File: src/rtl/riscv_pkg.sv
// Shared core-wide constants and the state/owner types used by the memory arbiter.
package riscv_pkg;

    localparam int XLEN     = 32;
    localparam int ALEN     = 32;
    localparam int STREAK_W = 4;

    typedef enum logic [1:0] {IDLE, ISSUE, WAIT} arb_state_t;
    typedef enum logic [1:0] {NONE, FETCH, DATA} arb_owner_t;

endpackage

File: src/rtl/arb_priority_pick.sv
// Fixed-priority pick between fetch and data with a saturating anti-starvation streak.
module arb_priority_pick
    import riscv_pkg::*;
#(
    parameter int STARVE_LIMIT = 4
) (
    input  logic                if_req,
    input  logic                d_req,
    input  logic                if_abort,
    input  logic [STREAK_W-1:0] streak,
    output logic                grant_if,
    output logic                grant_d,
    output logic [STREAK_W-1:0] streak_next
);

    localparam logic [STREAK_W-1:0] LIMIT = STREAK_W'(STARVE_LIMIT);

    logic fetch_ok;
    logic fetch_due;

    always_comb begin
        // NOTE: every output gets a default before any branch so no latch is inferred.
        fetch_ok    = if_req && !if_abort;
        fetch_due   = fetch_ok && (streak == LIMIT);
        grant_d     = d_req && !fetch_due;
        grant_if    = fetch_ok && !grant_d;
        streak_next = streak;
        if (grant_if) begin
            streak_next = '0;
        end else if (grant_d) begin
            if (!if_req) begin
                streak_next = '0;
            end else if (streak < LIMIT) begin
                streak_next = streak + STREAK_W'(1);
            end
        end
    end

endmodule

File: src/rtl/mem_arbiter.sv
// Shares one single-port memory between fetch and data ports, one transaction in flight,
// data-first priority with a bounded wait for fetch and redirect (abort) support.
module mem_arbiter #(
    parameter int XLEN         = riscv_pkg::XLEN,
    parameter int ALEN         = riscv_pkg::ALEN,
    parameter int STARVE_LIMIT = 4
) (
    input  logic            clk,
    input  logic            rst,
    input  logic            if_req,
    input  logic [ALEN-1:0] if_addr,
    input  logic            if_abort,
    output logic [31:0]     if_rdata,
    output logic            if_ready,
    input  logic            d_req,
    input  logic            d_we,
    input  logic [ALEN-1:0] d_addr,
    input  logic [XLEN-1:0] d_wdata,
    input  logic [3:0]      d_be,
    output logic [XLEN-1:0] d_rdata,
    output logic            d_ready,
    output logic            mem_req,
    output logic            mem_we,
    output logic [ALEN-1:0] mem_addr,
    output logic [XLEN-1:0] mem_wdata,
    output logic [3:0]      mem_be,
    input  logic            mem_gnt,
    input  logic            mem_rvalid,
    input  logic [XLEN-1:0] mem_rdata,
    output logic            busy
);

    localparam int SW = riscv_pkg::STREAK_W;

    riscv_pkg::arb_state_t state, state_n;
    riscv_pkg::arb_owner_t owner, owner_n;
    logic [SW-1:0]         streak, streak_n, pick_streak;
    logic                  abort_pend, abort_n;
    logic                  req_n, load;
    logic                  grant_if, grant_d;
    logic                  fetch_owner;

    arb_priority_pick #(
        .STARVE_LIMIT (STARVE_LIMIT)
    ) u_pick (
        .if_req      (if_req),
        .d_req       (d_req),
        .if_abort    (if_abort),
        .streak      (streak),
        .grant_if    (grant_if),
        .grant_d     (grant_d),
        .streak_next (pick_streak)
    );

    assign fetch_owner = (owner == riscv_pkg::FETCH);
    assign if_rdata    = mem_rdata[31:0];
    assign d_rdata     = mem_rdata;
    assign busy        = (state != riscv_pkg::IDLE);

    always_comb begin
        state_n  = state;
        owner_n  = owner;
        streak_n = streak;
        abort_n  = abort_pend;
        req_n    = mem_req;
        load     = 1'b0;
        if_ready = 1'b0;
        d_ready  = 1'b0;
        case (state)
            riscv_pkg::IDLE: begin
                if (grant_if || grant_d) begin
                    state_n  = riscv_pkg::ISSUE;
                    owner_n  = grant_d ? riscv_pkg::DATA : riscv_pkg::FETCH;
                    streak_n = pick_streak;
                    abort_n  = 1'b0;
                    req_n    = 1'b1;
                    load     = 1'b1;
                end
            end
            riscv_pkg::ISSUE: begin
                // A grant wins over a same-cycle abort: the response must still be drained.
                if (mem_gnt) begin
                    state_n = riscv_pkg::WAIT;
                    req_n   = 1'b0;
                    if (fetch_owner && if_abort) abort_n = 1'b1;
                end else if (fetch_owner && if_abort) begin
                    state_n = riscv_pkg::IDLE;
                    owner_n = riscv_pkg::NONE;
                    req_n   = 1'b0;
                end
            end
            riscv_pkg::WAIT: begin
                if (fetch_owner && if_abort) abort_n = 1'b1;
                if (mem_rvalid) begin
                    if_ready = fetch_owner && !abort_pend && !if_abort;
                    d_ready  = (owner == riscv_pkg::DATA);
                    state_n  = riscv_pkg::IDLE;
                    owner_n  = riscv_pkg::NONE;
                    abort_n  = 1'b0;
                end
            end
            default: state_n = riscv_pkg::IDLE;
        endcase
    end

    always_ff @(posedge clk) begin
        // NOTE: state registers use <= so every flop samples pre-edge values regardless of order.
        if (rst) begin
            state      <= riscv_pkg::IDLE;
            owner      <= riscv_pkg::NONE;
            streak     <= '0;
            abort_pend <= 1'b0;
            mem_req    <= 1'b0;
            mem_we     <= 1'b0;
            mem_addr   <= '0;
            mem_wdata  <= '0;
            mem_be     <= '0;
        end else begin
            state      <= state_n;
            owner      <= owner_n;
            streak     <= streak_n;
            abort_pend <= abort_n;
            mem_req    <= req_n;
            if (load) begin
                mem_we    <= grant_d && d_we;
                mem_addr  <= grant_d ? d_addr : if_addr;
                mem_wdata <= grant_d ? d_wdata : '0;
                mem_be    <= grant_d ? d_be : 4'b1111;
            end
        end
    end

endmodule

File: config.mk
export PLATFORM = asap7
export DESIGN_NAME = mem_arbiter
export DESIGN_NICKNAME = d
export VERILOG_FILES = /design/src/rtl/riscv_pkg.sv /design/src/rtl/arb_priority_pick.sv /design/src/rtl/mem_arbiter.sv
export SDC_FILE = /design/constraint.sdc
export NUM_CORES = 1
export LEC_CHECK = 0
export BUFFER_PORTS_ARGS = -buffer_cell BUFx2_ASAP7_75t_R
export CAP_MARGIN = 20
export CORE_AREA = 1 1 17 17.2
export CORNER = WC
export CTS_CLUSTER_SIZE = 12
export DETAILED_ROUTE_END_ITERATION = 16
export DIE_AREA = 0 0 18 18.2
export SKIP_CTS_REPAIR_TIMING = 1
export SLEW_MARGIN = 20
export SYNTH_ARGS = -nofsm -noshare
export SYNTH_HDL_FRONTEND = slang
export SYNTH_HIERARCHICAL = 1
export SYNTH_MINIMUM_KEEP_SIZE = 0
export SYNTH_SLANG_ARGS = --single-unit
File: constraint.sdc
# times in ps, capacitances in fF
create_clock -name clk -period 560 [get_ports clk]
set_input_delay 28 -clock clk [delete_from_list [all_inputs] [get_ports clk]]
set_output_delay 28 -clock clk [all_outputs]
set_load 2 [all_outputs]
==> results of run 1 <==
==> Yosys cell counts <==
| cell | number |
|---|---|
| OA211x2 | 38 |
| AOI21x1 | 2 |
| NOR2x1 | 6 |
| OR5x1 | 1 |
| XNOR2x2 | 2 |
| AND2x4 | 1 |
| INVx2 | 1 |
| OR2x6 | 1 |
| INVx1 | 126 |
| AND3x1 | 4 |
| OR3x1 | 8 |
| AND2x2 | 40 |
| AND4x1 | 5 |
| AO21x1 | 6 |
| BUFx5 | 1 |
| NAND2x1 | 35 |
| BUFx2 | 89 |
| BUFx6f | 5 |
| OR4x1 | 1 |
| OAI21x1 | 1 |
| AO221x1 | 5 |
| BUFx4f | 2 |
| NOR3x1 | 1 |
| NAND2x2 | 1 |
| AND2x6 | 1 |
| OR2x2 | 1 |
| AO32x1 | 33 |
| OA21x2 | 4 |
| AND5x1 | 1 |
| BUFx3 | 5 |
| BUFx8 | 1 |
| DFFHQNx1 | 79 |
| AOI211x1 | 32 |
==> layer usage <==
metal / vias up / global-route usage, % / routed length, um
M1: 2081 / - / -
M5: 42 / 1.613 / 64
M7: - / 0 / 0
M6: 0 / 0.3044 / 6
M3: 327 / 9.213 / 634
M2: 2593 / 12.16 / 597
M4: 117 / 3.492 / 208
==> power by group <==
group	switching, mW	total, mW	internal, mW
clock network	0.0458	0.0953	0.0494
registers	0.00708	0.160	0.153
logic	0.0568	0.119	0.0612
==> final timing paths <==
check                                   to  slack, ps  cells after the start
setup / recovery  mem_addr[1]$_SDFFE_PP0P_         33                      9
hold / removal       state[0]$_SDFFE_PP0P_          7                      4
setup reg to reg  mem_addr[1]$_SDFFE_PP0P_         33                      9
hold reg to reg   mem_addr[3]$_SDFFE_PP0P_         84                      1
==> state kept, by name, indices dropped and copies added (netlist names) <==
name / cells
mem_addr: 32
mem_wdata: 32
mem_we: 1
owner: 2
abort_pend: 1
mem_be: 4
mem_req: 1
streak: 4
state: 2
==> layout make-up <==
type                    instances  area [um^2]
fillers                      1188        172.3
multi-input cells             230        26.08
flip-flops and latches         79        23.04
repair buffers                289        21.36
inverters                     127        5.584
well taps                     118        3.441
clock buffers                  14        1.866
clock inverters                 1      0.07290
==> critical path: cells and delay by family (launching register included) <==
family                 cells  cell delay (ps)
AO/OA/AOI/OAI              2               94
flip-flops                 1               79
buffers and inverters      2               57
AND/OR/NAND/NOR            5              261
==> cell families after synthesis <==
family,Yosys count,share of synthesized area [%]
buf+inv,230,21.87
compound gates,121,25.28
simple gates,107,15.70
flops,79,36.64
xor+xnor,2,0.5102
==> through the flow <==
stage	power, mW	instances	utilization (%)	instance area (um^2)	hold WS [ps]
6_report	0.3741	858	32.09	81.44	7.095
2_1_floorplan	0.2527	539	-	62.87	63.39
4_1_cts	0.3656	757	29.19	74.08	-14.62
3_3_place_gp	0.2718	742	28.43	72.14	56.06
3_5_place_dp	0.2718	742	28.43	72.14	56.06
5_1_grt	0.3894	858	32.09	81.44	1.104
==> impl_summary.md, run 1 <==
Placement
The number of port buffers is 180. Prior to clock tree synthesis, the placed netlist has a worst setup slack of 64.73 ps. The weighted congestion at the end of routability-driven global placement is 0.5243. The wire-length estimate of the detail-placed layout is 1.036 mm.

CTS
The clock edge transition at the registers on the reported setup and hold paths is 38 ps. The number of clock buffers inserted by TritonCTS is 9. Clock tree synthesis found a total of 79 sinks. The buffer levels on the longest clock path is 2.

The H-tree generated during clock tree synthesis spans 3 levels. The insertion delay of the later-clocked pin in the worst-skew pair is 93 ps. CTS placed an instance of BUFx4 at the clock tree root. TritonCTS built the clock tree.

Logic synthesis
The share of the Yosys chip area taken by registers is 36.64%. The average cell area after synthesis is 0.1166 um^2. Summed over its instances, the top area cell type makes up 36.64% of the synthesized netlist area. The number of distinct standard cells referenced by the synthesized netlist is 33.

DFFHQNx1 takes more of the synthesized area than any other cell. In this run, synthesis produced a sequential element count of 79. The post-synth net total is 679.

The number of warnings issued by yosys is 33. The cell area that synthesis handed to floorplanning was 62.87 um^2. Yosys attributes the largest share of cell area to DFFHQNx1 37%, BUFx2 10%, AOI211x1 8.9%.

The number of instances in the synthesized netlist is 539.

Timing
The final-report hold violation count came to 0. Setup repair after global routing left no endpoint under its margin. The clock period could shrink to 526.6 ps. The total negative slack for setup checks is 0 ps. Measured against its own limit, the worst slew margin works out to 38.30%. The highest achievable clock rate is 1899 MHz. The transition time at the pin with the least slew margin is 197.4 ps. The final count of negative-setup-slack endpoints is 0. After layout, the worst setup slack is 33.39 ps.

The worst path uses 94.04% of the clock period. The post-route clock skew is 6.576 ps. The final max-slew violation count was 0.

Setup path
The critical path is of the flip-flop to flip-flop type. The critical path goes through INVx1 > OR2x2 > OR5x1 > AND2x2 > OR2x6 > AND2x4 > OA211x2 > BUFx2 > AOI211x1. In this design, the stage delay of the slowest critical-path cell is 79 ps. The worst-path cell with the longest stage delay is DFFHQNx1. The origin of the worst setup path is streak[1]$_SDFFE_PP0P_. In this run the worst path has a maximum fanout of 36.

The data required time of the critical path is 626 ps. Data arrives at the worst endpoint at 593 ps. The worst register-to-register path begins at streak[1]$_SDFFE_PP0P_.

The type of element capturing the critical path is a flip-flop. The critical path startpoint category is a flip-flop.

Detailed routing
The final routed DRC violation total is 0. After the first detailed-routing iteration, the DRC count stood at 123. The total iterations of the first detailed-routing run is 3. Across all layers, the routed design uses 5160 vias. The total routed wirelength is 1.510 mm. The final routed wire length divided by cell count is 1.760 um.

Dividing the detail-routed via count by the number of cells gives 6.014. The count of nets left with antenna violations once routing finished came out at 0.

Layout
The library cell used most frequently in the layout, excluding fill and tap cells, is BUFx2. The layout net count is 876. The top cell types in the final layout, fill and taps aside, are 286 x BUFx2, 125 x INVx1, 79 x DFFHQNx1. Of the cells placed in the final design, the portion with a size suffix greater than 1 is 53.38%.

The relative area change from synthesis to final layout is 29.55%. The number of antenna diodes is 0.

Die
The placeable core area is 253.8 um^2. The die covers 327.6 um^2. The die is 18.20 um tall.

After floorplanning, the core was divided into 59 placement rows. The die width is 18 um. 277 I/O pins were placed. The initial utilization of the core area, before any placement, comes to 24.77%.

Power and ir drop
The leakage power summed over all cells is 957.8 nW. The largest vdd supply drop is 0.001260 V. Dividing total power by cell area gives a power density of 4593 nW/um^2.

GRT
Across every metal layer, demand over resource in global routing totals 5.384%. The number of global-route vias before repair came to 4526. Entering global routing, the biggest net connects 85 pins. After global routing the overflow that remains totals 0. The first global-routing pass estimated 2.238 mm of wire.

Hold path
In this run the most critical hold path is launched from mem_rvalid. In this run the worst hold path is classified as input pin to flip-flop.

Status
The run finished with clean final reports.

Run
Across the run, the number of max-cap violations was 0.
Note: power is estimated with default switching activity, not from simulation.
==> inputs of run 2 (changes only) <==
Settings changed: CORE_AREA 1 1 17 17.2 to 1 1 12.4 23.8, DIE_AREA 0 0 18 18.2 to 0 0 13.4 24.8.
==> impl_summary.md, run 2 (synthesis results as in run 1) <==
Power and ir drop
The largest vdd supply drop is 0.001363 V (+8.2%). The portion of total power attributed to the clock network is 28.6% (+3.1 points). The switching fraction of total power came to 28.99% (-0.35 points). The switching power was 108.4 uW (-1.2%). The leakage power summed over all cells was 854.9 nW (-11%). The total internal power came to 264.8 uW (+0.53%). The combinational cell fraction of total power was 28.4% (-3.3 points). The total power density per cell area came to 4925 nW/um^2 (+7.2%). The sequential group share of total power came to 43.0% (+0.2 points).

Layout
The library cell used most frequently in the layout, excluding fill and tap cells, is BUFx2. In the final layout, the registers with the most flip-flops are mem_addr (32), mem_wdata (32). The layout cell share with drive strength beyond 1 is 46.02% (-7.4 points). The layout net count was 776 (-11%). The area growth from synthesis to layout is 20.83%.

Leaving out fill and tap cells, the most frequent cells in the layout are 187 x BUFx2, 126 x INVx1, 79 x DFFHQNx1. The number of antenna diodes was 0 (unchanged).

Setup path
The number of cells on the worst reg-to-reg path is 10 (+1). The data required time of the critical path is 631 ps (+5 ps). The startpoint of the lowest-slack register-to-register path is streak[1]$_SDFFE_PP0P_. By instance count, the cell type seen most on the critical path is AND2x2. Walking the worst path, the cells encountered are INVx1 > OR2x2 > OR5x1 > AND2x2 > NOR3x1 > OR2x6 > NAND2x2 > BUFx2 > AO32x1 > AND2x2.

The worst setup path is captured at a flip-flop. The class of the most critical setup path is flip-flop to flip-flop. The number of buffers and inverters on the critical path is 2 (unchanged). Grouping stages by cell kind, the critical path spends the most delay in simple AND/OR/NAND/NOR gates.

The biggest fanout along the worst timing path is 13 (-64%). The slowest stage of the critical path belongs to the cell DFFHQNx1. The endpoint identified for the worst register-to-register timing path is mem_wdata[13]$_SDFFE_PP0P_. The delay of the slowest critical-path stage was 75 ps (-4 ps). The worst endpoint data arrival time is 590 ps (-3 ps). The worst setup path is launched from a flip-flop. The register-to-register path setup slack is 41 ps (+8 ps).

Timing
The final-report hold violation count is 0 (unchanged). The total negative slack for setup checks is 0 ps (unchanged). The post-route clock skew came to 4.657 ps (-1.919 ps). The clock period minus worst slack came to 518.6 ps (-7.984 ps). The worst max-slew margin expressed relative to the limit is 27.86% (-10 points).

Setup repair after global routing left no endpoint under its margin. The final max-slew violation count was 0 (unchanged). The transition time at the pin with the least slew margin was 230.8 ps (+33.39 ps). The final worst slack is 41.38 ps (+7.984 ps).

The share of the clock period used by the worst path after layout is 92.61% (-1.4 points). The highest achievable clock rate is 1928 MHz (+1.5%). The final count of negative-setup-slack endpoints is 0 (unchanged).

Status
The flow ran to the end, and the final reports show no timing, DRC or antenna violations.

Hold path
The depth of the worst hold-timing path is 4 (unchanged). The path class of the tightest hold or removal check is input pin to flip-flop. The endpoint with the worst hold slack is mem_be[1]$_SDFFE_PP0P_. In this run the most critical hold path is launched from d_be[1].

Detailed routing
The total iterations of the first detailed-routing run is 4 (+1). The final routed DRC violation total is 0 (unchanged). The final routed wire length divided by cell count is 1.801 um (+2.3%). The routed via count divided by cell count is 5.838 (-2.9%).

The count of antenna-violating nets left after detailed routing was 0 (unchanged). The overall via count from detail_route was 4723 (-8.5%). The total routed wirelength is 1.457 mm (-3.5%). The first-iteration detailed-routing DRC count was 88 (-28%).

CTS
In this run the clock root is driven by a BUFx8. The depth of the CTS H-tree is 3 (unchanged). The buffer levels on the longest clock path was 2 (unchanged). The insertion delay of the later-clocked pin in the worst-skew pair came to 76 ps (-17 ps).

The TritonCTS clock tree is done. The clock edge transition at the registers on the reported setup and hold paths is 26 ps (-12 ps). The number of clock buffers inserted by TritonCTS came to 9 (unchanged). The total clock sinks is 79 (unchanged).

Die
The count of boundary I/O pins is 277 (unchanged). The placeable core area is 257.2 um^2 (+1.4%). The die span in y came to 24.80 um (+36%).

The site row count is 84 (+42%). The initial standard-cell utilization of the core is 24.44% (-0.33 points). The die width was 13.40 um (-26%). The floorplan die area is 332.3 um^2 (+1.4%).

Placement
The worst slack at placement was 44.21 ps (-20.51 ps). The number of port buffers was 180 (unchanged). The weighted congestion at the end of routability-driven global placement is 0.5601 (+6.8%).

The final HPWL from detailed placement is 1.101 mm (+6.2%).

GRT
The total routing resource utilization after global routing came to 5.246% (-0.14 points). The wire length of the first global-routing pass is 2.276 mm (+1.7%). The leftover overflow at the end of global routing is 0 (unchanged).

The number of global-route vias before repair was 4459 (-1.5%). The largest net degree at the start of global routing is 57 (-33%).

Run
The number of maximum-capacitance violations came to 0 (unchanged).
==> run 2: stage by stage <==
step	instances	instance area (um^2)	hold WS (ps)	total power, mW	util [%]
floorplan	539	62.87	63.39	0.2527	-
global placement	793	73.54	56.06	0.2716	28.59
global route	809	75.96	8.373	0.3870	29.54
detailed placement	793	73.54	56.06	0.2717	28.59
CTS	809	75.96	6.390	0.3771	29.54
finish	809	75.96	9.436	0.3741	29.54
==> run 2: power groups by stage <==
stage,clock (mW),sequential (mW),combinational [mW]
after global routing,0.113,0.162,0.112
final,0.107,0.161,0.106
after CTS,0.109,0.161,0.107
after floorplan,0,0.164,0.0883
after global placement,0,0.165,0.106
after detailed placement,0,0.165,0.106
==> run 2: area by class of cell <==
class,count,area [um^2]
flip-flops and latches,79,23.04
multi-input cells,230,26.08
repair buffers,189,13.95
clock buffers,13,2.129
fillers,1204,181.2
inverters,127,5.570
well taps,168,4.899
clock inverters,3,0.2916
==> run 2: metal layers <==
layer / track usage, % / share of wire (%) / wire length [um] / vias up
M7: 0 / 0 / 0 / -
M6: 0.1753 / 0.14 / 2 / 0
M5: 1.371 / 2.3 / 34 / 27
M4: 4.210 / 19 / 281 / 103
M3: 8.058 / 37 / 532 / 342
M2: 12.52 / 42 / 606 / 2369
M1: - / - / - / 1882
==> run 2: how the worst max path moves through the flow <==
| stage | start | to | slack, ps | depth (start not counted) |
|---|---|---|---|---|
| finish | streak[1]$_SDFFE_PP0P_ | mem_wdata[13]$_SDFFE_PP0P_ | 41 | 10 |
| global route | streak[1]$_SDFFE_PP0P_ | mem_wdata[10]$_SDFFE_PP0P_ | 20 | 10 |
| CTS | streak[1]$_SDFFE_PP0P_ | mem_wdata[13]$_SDFFE_PP0P_ | 43 | 10 |
| detailed placement | streak[1]$_SDFFE_PP0P_ | mem_wdata[13]$_SDFFE_PP0P_ | 44 | 9 |
| global placement | streak[1]$_SDFFE_PP0P_ | mem_wdata[11]$_SDFFE_PP0P_ | 49 | 9 |
| floorplan | streak[1]$_SDFFE_PP0P_ | streak[3]$_SDFFE_PP0P_ | 89 | 10 |
==> run 2: tightest hold or removal path: cells and delay by family <==
kind                   cells  cell delay (ps)
buffers and inverters      3               44
AOI/OAI and AO/OA          1               35
==> inputs of run 3 (changes only) <==
Settings changed: CTS_BUF_LIST set to BUFx8_ASAP7_75t_R.
==> impl_summary.md, run 3 (synthesis results as in run 1) <==
Timing
The share of the clock period used by the worst path after layout was 92.94% (+0.33 points). The final-report hold violation count is 0 (unchanged). The post-route clock skew came to 4.664 ps (+0.007200 ps).

The clock period minus worst slack was 520.5 ps (+1.857 ps). The total negative slack for setup checks is 0 ps (unchanged). The final count of negative-setup-slack endpoints is 0 (unchanged). Setup repair after global routing left no endpoint under its margin. The highest achievable clock rate is 1921 MHz (-0.36%). The final worst slack is 39.52 ps (-1.857 ps). The final max-slew violation count is 0 (unchanged).

The worst max-slew margin expressed relative to the limit came to 27.78% (-0.084 points). The transition time at the pin with the least slew margin is 231.1 ps (+0.2697 ps).

Placement
The worst slack at placement is 44.21 ps (unchanged). The final HPWL from detailed placement is 1.101 mm (unchanged). The weighted congestion at the end of routability-driven global placement was 0.5601 (unchanged). The number of port buffers is 180 (unchanged).

Layout
The final cell utilization of the core is 29.40% (-0.14 points). The layout cell share with drive strength beyond 1 is 45.71% (-0.31 points). The library cells used most frequently in the layout, excluding fill and tap cells, are 185 x BUFx2, 128 x INVx1, 79 x DFFHQNx1.

The largest registers in the layout are mem_addr (32), mem_wdata (32). The relative area change from synthesis to final layout is 20.27%. The number of antenna diodes was 0 (unchanged).

Leaving out fill and tap cells, the most frequent cell in the layout is BUFx2. The layout net count is 776 (unchanged).

Setup path
Traced cell by cell, the critical path runs through INVx1 > OR2x2 > OR5x1 > AND2x2 > NOR3x1 > OR2x6 > NAND2x2 > BUFx2 > AO32x1 > AND2x2. The critical path startpoint category is a flip-flop. The delay of the slowest critical-path stage was 76 ps (about the same). The class of the most critical setup path is flip-flop to flip-flop. The worst endpoint data arrival time is 592 ps (+2 ps). The data required time of the critical path is 631 ps (about the same).

The worst-path cell with the longest stage delay is DFFHQNx1. The worst setup path is captured at a flip-flop. The register-to-register path setup slack is 40 ps (-2 ps).

The biggest fanout along the worst timing path came to 13 (unchanged). The cell type with the highest occurrence count on the critical path is AND2x2.

Detailed routing
The overall via count from detail_route was 4697 (-0.55%). The total iterations of the first detailed-routing run is 3 (-1). The routed via count divided by cell count is 5.806 (-0.55%). The final routed wire length divided by cell count is 1.803 um (+0.14%). The count of antenna-violating nets left after detailed routing is 0 (unchanged).

The total routed wirelength came to 1.459 mm (+0.14%). The first-iteration detailed-routing DRC count is 66 (-25%). The final routed DRC violation total is 0 (unchanged).

CTS
The total clock sinks is 79 (unchanged). The depth of the CTS H-tree is 3 (unchanged). TritonCTS built the clock tree. The buffer levels on the longest clock path is 2 (unchanged). The clock edge transition at the registers on the reported setup and hold paths came to 26 ps (about the same). The root buffer selected by CTS is BUFx8. The number of clock buffers inserted by TritonCTS came to 9 (unchanged). The insertion delay of the later-clocked pin in the worst-skew pair was 76 ps (about the same).

Die
The die span in y came to 24.80 um (unchanged). The site row count was 84 (unchanged). The die width was 13.40 um (unchanged). The placeable core area is 257.2 um^2 (unchanged).

The floorplan die area is 332.3 um^2 (unchanged). The initial standard-cell utilization of the core is 24.44% (unchanged). The count of boundary I/O pins came to 277 (unchanged).

Power and ir drop
The largest vdd supply drop is 0.001234 V (-9.5%). The total power density per cell area is 4778 nW/um^2 (-3.0%). The leakage power summed over all cells is 846.7 nW (-0.97%).

GRT
The wire length of the first global-routing pass is 2.275 mm (about the same). The largest net degree at the start of global routing came to 57 (unchanged). The leftover overflow at the end of global routing came to 0 (unchanged).

The total routing resource utilization after global routing is 5.242% (about the same). The number of global-route vias before repair is 4456 (-0.067%).

Run
The number of maximum-capacitance violations is 0 (unchanged).

Status
The run finished with clean final reports.

Hold path
The worst min-delay path category is input pin to flip-flop.
-- run 3: changes by cell type in the layout (fill, tap and decap cells not counted), sizes merged --
cell  previous run  this run
INV            130       134
BUF            202       198
-- run 3: cell type report --
type | instances | area [um^2]
clock buffer | 9 | 1.575
clock inverter | 7 | 0.4957
fill | 1198 | 181.6
inverter | 127 | 5.570
multi-input combinational | 230 | 26.08
sequential | 79 | 23.04
tap | 168 | 4.899
timing repair buffer | 189 | 13.95
-- run 3: metal layers --
layer  vias to the layer above  wire [um]  track usage, %
M1                        1882          -               -
M2                        2353        613           12.56
M3                         333        532           8.013
M4                         102        277           4.210
M5                          27         33           1.371
M6                           0          2          0.1753
M7                           -          0               0
-- run 3: metrics by stage --
step	area [um^2]	hold WS (ps)	std cells	total power, mW
floorplan	62.87	63.39	539	0.2527
global placement	73.54	56.06	793	0.2716
detailed placement	73.54	56.06	793	0.2717
CTS	75.61	6.204	809	0.3640
global route	75.61	8.248	809	0.3741
finish	75.61	8.669	809	0.3613
-- run 3: final timing paths --
| path | startpoint | to | depth (start not counted) |
|---|---|---|---|
| worst min register to register | mem_addr[19]$_SDFFE_PP0P_ | mem_addr[19]$_SDFFE_PP0P_ | 1 |
| worst max register to register | streak[1]$_SDFFE_PP0P_ | mem_wdata[13]$_SDFFE_PP0P_ | 10 |
| worst min-delay path | d_be[1] | mem_be[1]$_SDFFE_PP0P_ | 4 |
| worst max-delay path | streak[1]$_SDFFE_PP0P_ | mem_wdata[13]$_SDFFE_PP0P_ | 10 |
-- run 3: worst max-delay path: cells and delay by family, from the launching register on --
family | cells | cell delay [ps]
simple gates | 7 | 295
buf+inv | 2 | 87
flops | 1 | 76
compound gates | 1 | 53
-- run 3: report_power, final --
group          switching, mW  internal, mW  total, mW
logic                 0.0540        0.0516      0.106
registers            0.00713         0.154      0.161
clock network         0.0476        0.0465     0.0941
